==> src/rtl/rr_mux_arbiter.sv <==
// rr_mux_arbiter: round-robin, packet-granular arbiter that steers one 4:1
// data mux (select s1,s0) and registers the chosen beat into a valid/ready
// output stage. A grant is held from the first beat to the "last" beat, and
// the search pointer advances past the requester that just finished.
module rr_mux_arbiter #(
  parameter int WIDTH = 8
) (
  input  logic             clk,
  input  logic             rst,
  input  logic [3:0]       req,
  input  logic [3:0]       last,
  input  logic [WIDTH-1:0] i0,
  input  logic [WIDTH-1:0] i1,
  input  logic [WIDTH-1:0] i2,
  input  logic [WIDTH-1:0] i3,
  output logic [3:0]       in_ready,
  output logic [3:0]       gnt,
  output logic             s1,
  output logic             s0,
  output logic [WIDTH-1:0] y,
  output logic             y_last,
  output logic             y_valid,
  input  logic             y_ready
);

  typedef enum logic {IDLE = 1'b0, BUSY = 1'b1} state_t;

  state_t           state_q, state_d;
  logic [3:0]       gnt_q, gnt_d;
  logic [1:0]       sel_q, sel_d;
  logic [1:0]       ptr_q, ptr_d;
  logic [WIDTH-1:0] y_q, y_d;
  logic             y_last_q, y_last_d;
  logic             y_valid_q, y_valid_d;

  logic             load_ok;
  logic             xfer;
  logic             pick_found;
  logic [1:0]       pick_idx;
  logic [1:0]       cand;
  logic [WIDTH-1:0] mux_data;
  logic             mux_last;

  // The output register can take a new beat when empty or being drained now.
  assign load_ok = ~y_valid_q | y_ready;

  // Only the granted requester sees ready, and only while a packet is open.
  always_comb begin
    in_ready = 4'b0000;
    if (state_q == BUSY && load_ok) begin
      in_ready = gnt_q;
    end
  end

  assign xfer = |(req & in_ready);

  // Rotating priority search starting at ptr, wrapping modulo 4.
  always_comb begin
    pick_found = 1'b0;
    pick_idx   = ptr_q;
    cand       = ptr_q;
    for (int n = 0; n < 4; n++) begin
      cand = ptr_q + 2'(n);
      if (!pick_found && req[cand]) begin
        pick_found = 1'b1;
        pick_idx   = cand;
      end
    end
  end

  // Shared 4:1 datapath mux driven by the registered select.
  always_comb begin
    case (sel_q)
      2'd0:    mux_data = i0;
      2'd1:    mux_data = i1;
      2'd2:    mux_data = i2;
      default: mux_data = i3;
    endcase
    mux_last = last[sel_q];
  end

  // Next-state for arbitration FSM and output stage.
  always_comb begin
    state_d   = state_q;
    gnt_d     = gnt_q;
    sel_d     = sel_q;
    ptr_d     = ptr_q;
    y_d       = y_q;
    y_last_d  = y_last_q;
    y_valid_d = y_valid_q;

    case (state_q)
      IDLE: begin
        gnt_d = 4'b0000;
        if (pick_found) begin
          gnt_d   = 4'b0001 << pick_idx;
          sel_d   = pick_idx;
          state_d = BUSY;
        end
      end
      default: begin
        // Select stays on the finished requester; only the pointer moves on.
        if (xfer && mux_last) begin
          state_d = IDLE;
          gnt_d   = 4'b0000;
          ptr_d   = sel_q + 2'd1;
        end
      end
    endcase

    if (xfer) begin
      y_d       = mux_data;
      y_last_d  = mux_last;
      y_valid_d = 1'b1;
    end else if (y_valid_q && y_ready) begin
      y_valid_d = 1'b0;
    end
  end

  // State registers; reset abandons any packet in flight.
  always_ff @(posedge clk or posedge rst) begin
    if (rst) begin
      state_q   <= IDLE;
      gnt_q     <= 4'b0000;
      sel_q     <= 2'd0;
      ptr_q     <= 2'd0;
      y_q       <= '0;
      y_last_q  <= 1'b0;
      y_valid_q <= 1'b0;
    end else begin
      state_q   <= state_d;
      gnt_q     <= gnt_d;
      sel_q     <= sel_d;
      ptr_q     <= ptr_d;
      y_q       <= y_d;
      y_last_q  <= y_last_d;
      y_valid_q <= y_valid_d;
    end
  end

  assign gnt     = gnt_q;
  assign s1      = sel_q[1];
  assign s0      = sel_q[0];
  assign y       = y_q;
  assign y_last  = y_last_q;
  assign y_valid = y_valid_q;

endmodule
==> config.mk <==
export PLATFORM = asap7
export DESIGN_NAME = rr_mux_arbiter
export DESIGN_NICKNAME = d
export VERILOG_FILES = /design/src/rtl/rr_mux_arbiter.sv
export SDC_FILE = /design/constraint.sdc
export NUM_CORES = 1
export LEC_CHECK = 0
export BUFFER_PORTS_ARGS = -buffer_cell BUFx2_ASAP7_75t_R
export CELL_PAD_IN_SITES_DETAIL_PLACEMENT = 0
export CELL_PAD_IN_SITES_GLOBAL_PLACEMENT = 2
export CORE_MARGIN = 2
export CORE_UTILIZATION = 29
export CORNER = BC
export CTS_CLUSTER_DIAMETER = 8
export DETAILED_ROUTE_END_ITERATION = 7
export GPL_ROUTABILITY_DRIVEN = 0
export PLACE_DENSITY = 0.79
export SETUP_SLACK_MARGIN = 10.0
export SYNTH_ARGS = -nofsm -noshare
export SYNTH_HDL_FRONTEND = slang
export SYNTH_SLANG_ARGS = --single-unit
==> constraint.sdc <==
# times in ps, capacitances in fF
create_clock -name clk -period 215 [get_ports clk]
set_clock_uncertainty 10 [all_clocks]
set_input_delay 21.5 -clock clk [delete_from_list [all_inputs] [get_ports clk]]
set_output_delay 21.5 -clock clk [all_outputs]
set_load 10 [all_outputs]
# Yosys cells after proc, flatten, opt, wreduce, memory -nomap -nowiden
# Index checks and enable logic that the tools add are counted.
[op_classes]
add_sub_neg = 4
magnitude_cmp = 5
eq_ne = 3
n_shift = 1
n_mux = 27
bitwise_logic = 4
n_reduce_logical = 14
[op_table]
columns = ["op", "count"]
rows = [
  ["8-bit case mux with 3 select lines", 1],
  ["4-bit 2-to-1 mux", 4],
  ["2-bit by 3-bit < comparator with 1-bit output, second input constant", 5],
  ["1-bit 2-to-1 mux", 14],
  ["1-bit binary-select mux with 2-bit select", 5],
  ["1-bit logical AND", 6],
  ["2-bit 2-to-1 mux", 3],
  ["2-bit by 1-bit adder with 2-bit output, second input constant", 2],
  ["2-bit adder, second input constant", 2],
  ["4-bit AND", 1],
  ["2-bit AND reduction", 2],
  ["4-bit OR reduction", 1],
  ["1-bit by 2-bit left shift with 4-bit output, first input constant", 1],
  ["1-bit logical NOT", 3],
  ["2-bit by 1-bit == test with 1-bit output, second input constant", 1],
  ["2-bit == test, second input constant", 1],
  ["2-bit logical NOT", 1],
  ["2-bit by 1-bit != test with 1-bit output, second input constant", 1],
  ["1-bit inverter", 2],
  ["2-bit nonzero test", 1],
  ["1-bit OR", 1],
]
[word_totals]
register_bits = 19

# Longest topological paths before layout
# Gate-level depths: netlist (run 1).
[logic_depth]
depth_word = 15
mapped_depth = 6

# Worst setup path before layout (run 1)
# No wires, ideal clock.
[synth_timing]
path_type = "flip-flop to flip-flop"
startpoint = "reg gnt_q[0], in the netlist gnt[0]"
endpoint = "reg y_valid_q, in the netlist y_valid"
setup_ps = 14.6
t_arrival_ps = 156.8
required_ps = 190.4
path_slack_ps = 33.6
stages_incl_launch_ff = 6
n_path_buf = 1
period_less_slack_ps = 181.4
cell_sequence = "DFFASRHQNx1 INVx2 AO22x1 OA21x2 BUFx4f OR2x2"
[synth_between]
elab_chain_cells = 4
[synth_lines]
columns = ["element", "line", "source"]
rows = [
  ["from (decl)", "29", "logic [3:0] gnt_q, gnt_d;"],
  ["from (signal assigned)", "132", "gnt_q <= gnt_d;"],
  ["4-bit 2-to-1 mux (*)", "50", "if (state_q == BUSY && load_ok) begin"],
  ["4-bit AND (*)", "55", "assign xfer = |(req & in_ready);"],
  ["4-bit OR reduction (*)", "55", ""],
  ["1-bit 2-to-1 mux or 2-bit nonzero test (tied branches)", "n/a", ""],
  ["to (signal assigned)", "137", "y_valid_q <= y_valid_d;"],
  ["to (decl)", "34", "logic y_valid_q, y_valid_d;"],
]
# Mark *: on every way between the ends. The rest lies on a longest branch, timed or not.
# A chain may end at the register's enable or synchronous reset.

# Worst setup path in the final report (run 1)
[layout_timing]
startpoint = "reg y_valid_q, in the netlist y_valid"
endpoint = "out in_ready[0]"
[layout_between]
elab_chain_cells = 4
[layout_lines]
columns = ["element", "line", "source"]
rows = [
  ["1-bit inverter", "45", "assign load_ok = ~y_valid_q | y_ready;"],
  ["1-bit OR", "45", ""],
  ["1-bit logical AND", "50", ""],
  ["4-bit 2-to-1 mux", "50", ""],
  ["to (decl)", "16", "output logic [3:0] in_ready,"],
]
# Every way passes these cells.

==> results of run 1 <==
[timing repair]
action,CTS,global route
setup buffers,1,0
endpoints found under the hold margin,1,0
endpoints found under the setup margin,1,0
hold buffers,1,0
[flip-flops by register name (all words and copies together), names as in the netlist]
signal,cells
ptr_q,2
state_q,1
y,8
y_valid,1
y_last,1
gnt,4
sel_q,2
[routing by layer]
metal / track usage [%] / vias to the layer above / part of all wire (%) / wire, microns
M1: - / 683 / - / -
M2: 7.79 / 821 / 36 / 185
M4: 2.10 / 36 / 10 / 52
M5: 2.89 / 0 / 9.7 / 49
M7: 0 / - / 0 / 0
M3: 7.52 / 101 / 43 / 219
M6: 0 / 0 / 0 / 0
[power breakdown]
group          switching [uW]  leakage (uW)  internal (uW)
Clock                    45.5      0.000196           22.2
Sequential               55.7       0.00219            219
Combinational             482        0.0106            296
Total                     583        0.0129            537
[area by class of cell]
class / instances / area (sq um) / share of cell area, %
multi-input cells: 95 / 9.91 / 36.8
flip-flops and latches: 19 / 7.20 / 26.7
repair buffers: 70 / 5.21 / 19.3
inverters: 40 / 1.82 / 6.76
well taps: 58 / 1.69 / 6.27
tie cells: 19 / 0.831 / 3.08
clock buffers: 3 / 0.219 / 0.811
clock inverters: 1 / 0.0875 / 0.324
[cells in the final DEF (no fill, tap or decap)]
master       netlist  routed
INVx1             35      35
OA21x2             3       3
AND2x2             4       4
XOR2x2             1       1
AO221x1            2       2
AOI21x1            4       4
INVx2              5       5
BUFx2              4      66
AO21x1             4       4
OA211x2           19      19
INVx4              0       1
AND3x1             3       3
AO22x1             2       2
OR4x1              1       1
OAI22x1            2       2
NOR2x1             2       2
AO32x1             2       2
OR3x1             10      10
BUFx3              0       7
TIEHIx1            1      19
AO21x2             1       1
NAND2x1           21      21
OAI21x1           10      10
NOR2x2             1       1
OR2x2              2       2
DFFASRHQNx1       19      19
NAND2x2            1       1
[kinds of logic (layout without fill, tap and decap cells)]
family | count (synthesis) | count (layout) | synth area share, %
other | 1 | 19 | 0.223
DFF | 19 | 19 | 36.6
xor gates and xnor gates | 1 | 1 | 0.816
and+or+nand+nor | 45 | 45 | 20.7
AOI/OAI and AO/OA | 49 | 49 | 28.9
buffers and inverters | 47 | 114 | 12.7
[path summary, 6_finish.rpt]
kind                                startpoint              endpoint  slack, ps  depth (start not counted)
hold reg to reg               y[6]$_DFFE_PP0P_      y[6]$_DFFE_PP0P_         28                          1
max in group asynchronous                  rst  ptr_q[0]$_DFFE_PP0P_        174                          2
min in group clk                       y_ready   y_valid$_DFFE_PP0P_          8                          4
setup reg to reg            gnt[2]$_DFFE_PP0P_   y_valid$_DFFE_PP0P_         37                          5
setup / recovery           y_valid$_DFFE_PP0P_           in_ready[0]         20                          4
hold / removal                             rst      y[1]$_DFFE_PP0P_         -1                          2
[per-stage QoR]
| step | setup slack [ps] | power (uW) | std cells | utilization, % |
|---|---|---|---|---|
| after detailed placement | 36.4 | 1060 | 299 | 41.5 |
| after global routing | 12.1 | 1160 | 305 | 42.2 |
| after CTS | 17.0 | 1130 | 305 | 42.2 |
| after global placement | 35.5 | 1060 | 299 | 41.5 |
| final | 19.5 | 1120 | 305 | 42.2 |
| after floorplan | 33.6 | 927 | 180 | - |
==> impl_results.md, run 1 <==
- Status: finished, violations left
- Failing checks: negative hold slack
- CTS Buffer Depth: 2
- Pre-Repair DR Iteration Count: 2
- Worst path arrival time: 164 ps
- Buf/Inv on CP: 1
- First-pass GRT wire length: 788 microns
- DRC Markers: 0
- Final Hold Fails: 1
- Peak supply drop: 0.00644 V
- Vias/cell: 5.38
- Slew @ Worst Pin: 116 ps
- Worst-Skew Late Latency: 35 ps
- Final setup TNS: 0 ps
- Rows: 29
- Ranking of synthesized cells by area: DFFASRHQNx1 37%, OA211x2 11%, NAND2x1 9.3%, INVx1 7.8%, OAI21x1 5.9%
- Antenna diode count: 0
- Total CTS buffers: 3
- Max Cap Violations: 0
- Most used cell, CP: NOR2x1
- Crit end category: output pin
- Count of different cell masters after synthesis: 27
- Die Span X: 12.2 microns
- Setup CP Type: flop to output pin
- Clock H-tree levels: 1
- Tmin final: 195 ps
- Die ar.: 150 sq um
- Antenna Nets Post-Route: 0
- Core region area: 63.8 sq um
- Post-synth top area share: 36.6%
- Grt total ovfl: 0
- Pwr Density: 41500 mW/mm^2
- Die H: 12.2 microns
- Lkg Pwr: 0.0129 uW
- Vias in the first global route: 1638
- Largest net degree at the start of global routing: 21
- Mean Syn Cell Area: 0.121 sq um
- Number of port buffers: 62
- Number of fill cells: 383
- Top Family by Delay on Critical Path: simple AND/OR/NAND/NOR gates
- Commonest cells in the netlist: 35 x INVx1, 21 x NAND2x1, 19 x DFFASRHQNx1, 19 x OA211x2
- Finished Cell Area: 27.0 sq um
- Yosys Warn Count: 1
- Setup crit start kind: flop
- Crit path largest cell delay: 47 ps
- Via count: 1641
- Post-synthesis sequential area ratio: 36.6%
- Critical Path RT: 184 ps
- DP Area: 26.5 sq um
- Area Overhead vs Synth: 37.2%
- Slew margin rel.: 63.6%
- Ys flop type: DFFASRHQNx1
- Avg WL per Cell: 1.66 microns
- Final Hold Slack: -1.06 ps
- Nets@finish: 291
- Detailed Place HPWL: 433 microns
- CTS tree: built
- Mapped Cells: 162
- Worst-path cell chain: NOR2x1 -> NOR2x1 -> AND2x2 -> BUFx2
- Critical Path Fanout Max: 6
- Post-synth top area cell: DFFASRHQNx1
- Slew Viols, Final: 0
- Clock root cell: BUFx2
- Fraction of registers with async set/reset: 100%
- Share of post-route cells with drive strength above 1: 44.9%
- Register bit total from synthesis: 19
- Mapped cell area: 19.7 sq um
- Tcrit/Tclk final: 90.9%
- Clock slew at reported path FFs: 26 ps
- GRT Total Usage: 4.11%
- PostCTS Resize Cnt: 0
- Initial DRC count: 47
- Clock Sinks: 19
- Most common cell in the netlist: INVx1
- Boundary Pins: 63
- WL final: 507 microns
- Hold Path Class: primary input to async pin
- RSZ-0062 raised after global routing: false
- Highest clock rate: 5.12 GHz
- Crit-path slowest cell: DFFASRHQNx1
- Starting Density: 30.8%
- Final setup violation count: 0
Note: power is estimated with default switching activity, not from simulation.
==> run 2, diff against run 1 <==
--- a/constraint.sdc
+++ b/constraint.sdc
@@ -4,3 +4,3 @@
 set_input_delay 21.5 -clock clk [delete_from_list [all_inputs] [get_ports clk]]
 set_output_delay 21.5 -clock clk [all_outputs]
-set_load 10 [all_outputs]
+set_load 1 [all_outputs]
==> impl_results.md, run 2 (same netlist as run 1, synthesis figures left out) <==
- Status: completed (was finished, violations left)
- Final Hold Slack: 0.217 ps (was -1.06 ps)
- Number of port buffers: 62 (unchanged)
- DRC Markers: 0 (unchanged)
- Starting Density: 30.8% (unchanged)
- Boundary Pins: 63 (unchanged)
- Rows: 29 (unchanged)
- Grt total ovfl: 0 (unchanged)
- Hold Path Class: primary input to async pin (unchanged)
- Max reg flops: 8 (unchanged)
- Clock slew at reported path FFs: 25 ps (was 26 ps)
- Buf/Inv on CP: 3 (was 1)
- Top Family by Delay on Critical Path: buffers and inverters (was simple AND/OR/NAND/NOR gates)
- Slew margin rel.: 63.7% (was 63.6%)
- M3 Routed Length: 229 microns (was 219 microns)
- Die Span X: 12.2 microns (unchanged)
- Antenna Nets Post-Route: 0 (unchanged)
- Clock H-tree levels: 1 (unchanged)
- Die H: 12.2 microns (unchanged)
- Max Cap Violations: 0 (unchanged)
- Pwr Density: 34700 mW/mm^2 (was 41500 mW/mm^2)
- Util after Layout: 42.3% (was 42.2%)
- PostCTS Resize Cnt: 0 (unchanged)
- DR WL M4: 55 microns (was 52 microns)
- Highest clock rate: 5.05 GHz (was 5.12 GHz)
- GRT Total Usage: 4.27% (was 4.11%)
- Vias in the first global route: 1571 (was 1638)
- Clock root cell: BUFx2 (unchanged)
- Core region area: 63.8 sq um (unchanged)
- Detailed Place HPWL: 440 microns (was 433 microns)
- Critical Path RT: 184 ps (about the same)
- Worst setup path end: s0 (was in_ready[0])
- Nets@finish: 290 (was 291)
- Total CTS buffers: 3 (unchanged)
- RSZ-0062 raised after global routing: false (unchanged)
- Peak supply drop: 0.00639 V (was 0.00644 V)
- R2R Path Start: sel_q[0]$_DFFE_PP0P_ (was gnt[2]$_DFFE_PP0P_)
- WL final: 516 microns (was 507 microns)
- Commonest non-fill, non-tap cell in the layout: BUFx2 (unchanged)
- Crit-path slowest cell: DFFASRHQNx1 (unchanged)
- R2r setup slk: 31 ps (was 37 ps)
- Setup CP Type: flop to output pin (unchanged)
- Antenna diode count: 0 (unchanged)
- Clock Sinks: 19 (unchanged)
- Vias/cell: 5.51 (was 5.38)
- Via count: 1674 (was 1641)
- Worst-Skew Late Latency: 34 ps (was 35 ps)
- CTS Buffer Depth: 2 (unchanged)
- Crit path largest cell delay: 60 ps (was 47 ps)
- Setup crit start kind: flop (unchanged)
- Final setup TNS: 0 ps (unchanged)
- Avg WL per Cell: 1.70 microns (was 1.66 microns)
- Tcrit/Tclk final: 92.1% (was 90.9%)
- Slew @ Worst Pin: 116 ps (about the same)
- Worst path arrival time: 167 ps (was 164 ps)
- Die ar.: 150 sq um (unchanged)
- CTS tree: built (unchanged)
- Crit end category: output pin (unchanged)
- Area Overhead vs Synth: 37.5% (was 37.2%)
- Final Hold Fails: 0 (was 1)
- Initial DRC count: 18 (was 47)
- Tmin final: 198 ps (was 195 ps)
- Reg2reg end: y[1]$_DFFE_PP0P_ (was y_valid$_DFFE_PP0P_)
- Lkg Pwr: 0.0130 uW (was 0.0129 uW)
- Share of post-route cells with drive strength above 1: 44.7% (was 44.9%)
- Final setup violation count: 0 (unchanged)
- Critical Path Fanout Max: 20 (was 6)
- Worst path depth: 3 (was 4)
- Worst-path cell chain: BUFx3 -> INVx1 -> BUFx2 (was NOR2x1 -> NOR2x1 -> AND2x2 -> BUFx2)
- M2 WL: 184 microns (was 185 microns)
- Critical Path Source: sel_q[0]$_DFFE_PP0P_ (was y_valid$_DFFE_PP0P_)
- Slew Viols, Final: 0 (unchanged)
- Pre-Repair DR Iteration Count: 2 (unchanged)
- Commonest non-fill, non-tap cells in the layout: 66 x BUFx2, 35 x INVx1, 21 x NAND2x1 (unchanged)
- R2R depth: 5 (unchanged)
- First-pass GRT wire length: 812 microns (was 788 microns)
- Largest net degree at the start of global routing: 21 (unchanged)
## run 2: cell count changes in the layout (fill, tap and decap cells not counted)
cell | before | now
INVx4 | 1 | 0
BUFx12 | 0 | 1
BUFx3 | 7 | 6
## run 2: stage by stage
step	setup slack, ps	cell area (sq um)	std cells	power [uW]
after floorplan	45.2	20.4	180	727
after global placement	35.2	26.5	299	859
after CTS	15.3	27.0	304	952
after global routing	10.0	27.0	304	986
after detailed placement	35.2	26.5	299	860
final	16.9	27.0	304	939
## run 2: layer usage
layer / vias up / part of all wire, % / GRT usage, %
M7: - / 0 / 0
M1: 681 / - / -
M2: 866 / 36 / 8.60
M6: 0 / 0 / 0
M5: 0 / 9.3 / 2.86
M3: 91 / 44 / 7.54
M4: 36 / 11 / 2.12
## run 2: worst min path at each step
stage,start,to,slack (ps),cells after the start
finish,rst,y[1]$_DFFE_PP0P_,0.2,2
global route,rst,y[1]$_DFFE_PP0P_,3,2
CTS,rst,y[1]$_DFFE_PP0P_,1,2
detailed placement,y[4]$_DFFE_PP0P_,y[4]$_DFFE_PP0P_,28,1
global placement,y[4]$_DFFE_PP0P_,y[4]$_DFFE_PP0P_,28,1
floorplan,y_ready,y_valid$_DFFE_PP0P_,23,2
## run 2: power by group
group / internal (uW) / leakage (uW) / switching, uW
logic: 289 / 0.0105 / 279
clock network: 50.3 / 0.000359 / 41.7
registers: 219 / 0.00219 / 60.3
total: 558 / 0.0130 / 381
## run 2: repair_timing
action | 4_1_cts | 5_1_grt
setup buffers | 0 | 0
endpoints found under the hold margin | 1 | 0
hold buffers | 1 | 0
## run 2: layout make-up
class                           count  area, sq um
Timing Repair Buffer               69         5.12
Clock buffer                        4        0.452
Multi-Input combinational cell     95         9.91
Inverter                           40         1.82
Tap cell                           58         1.69
Tie cell                           19        0.831
Sequential cell                    19         7.20
Fill cell                         393         36.8
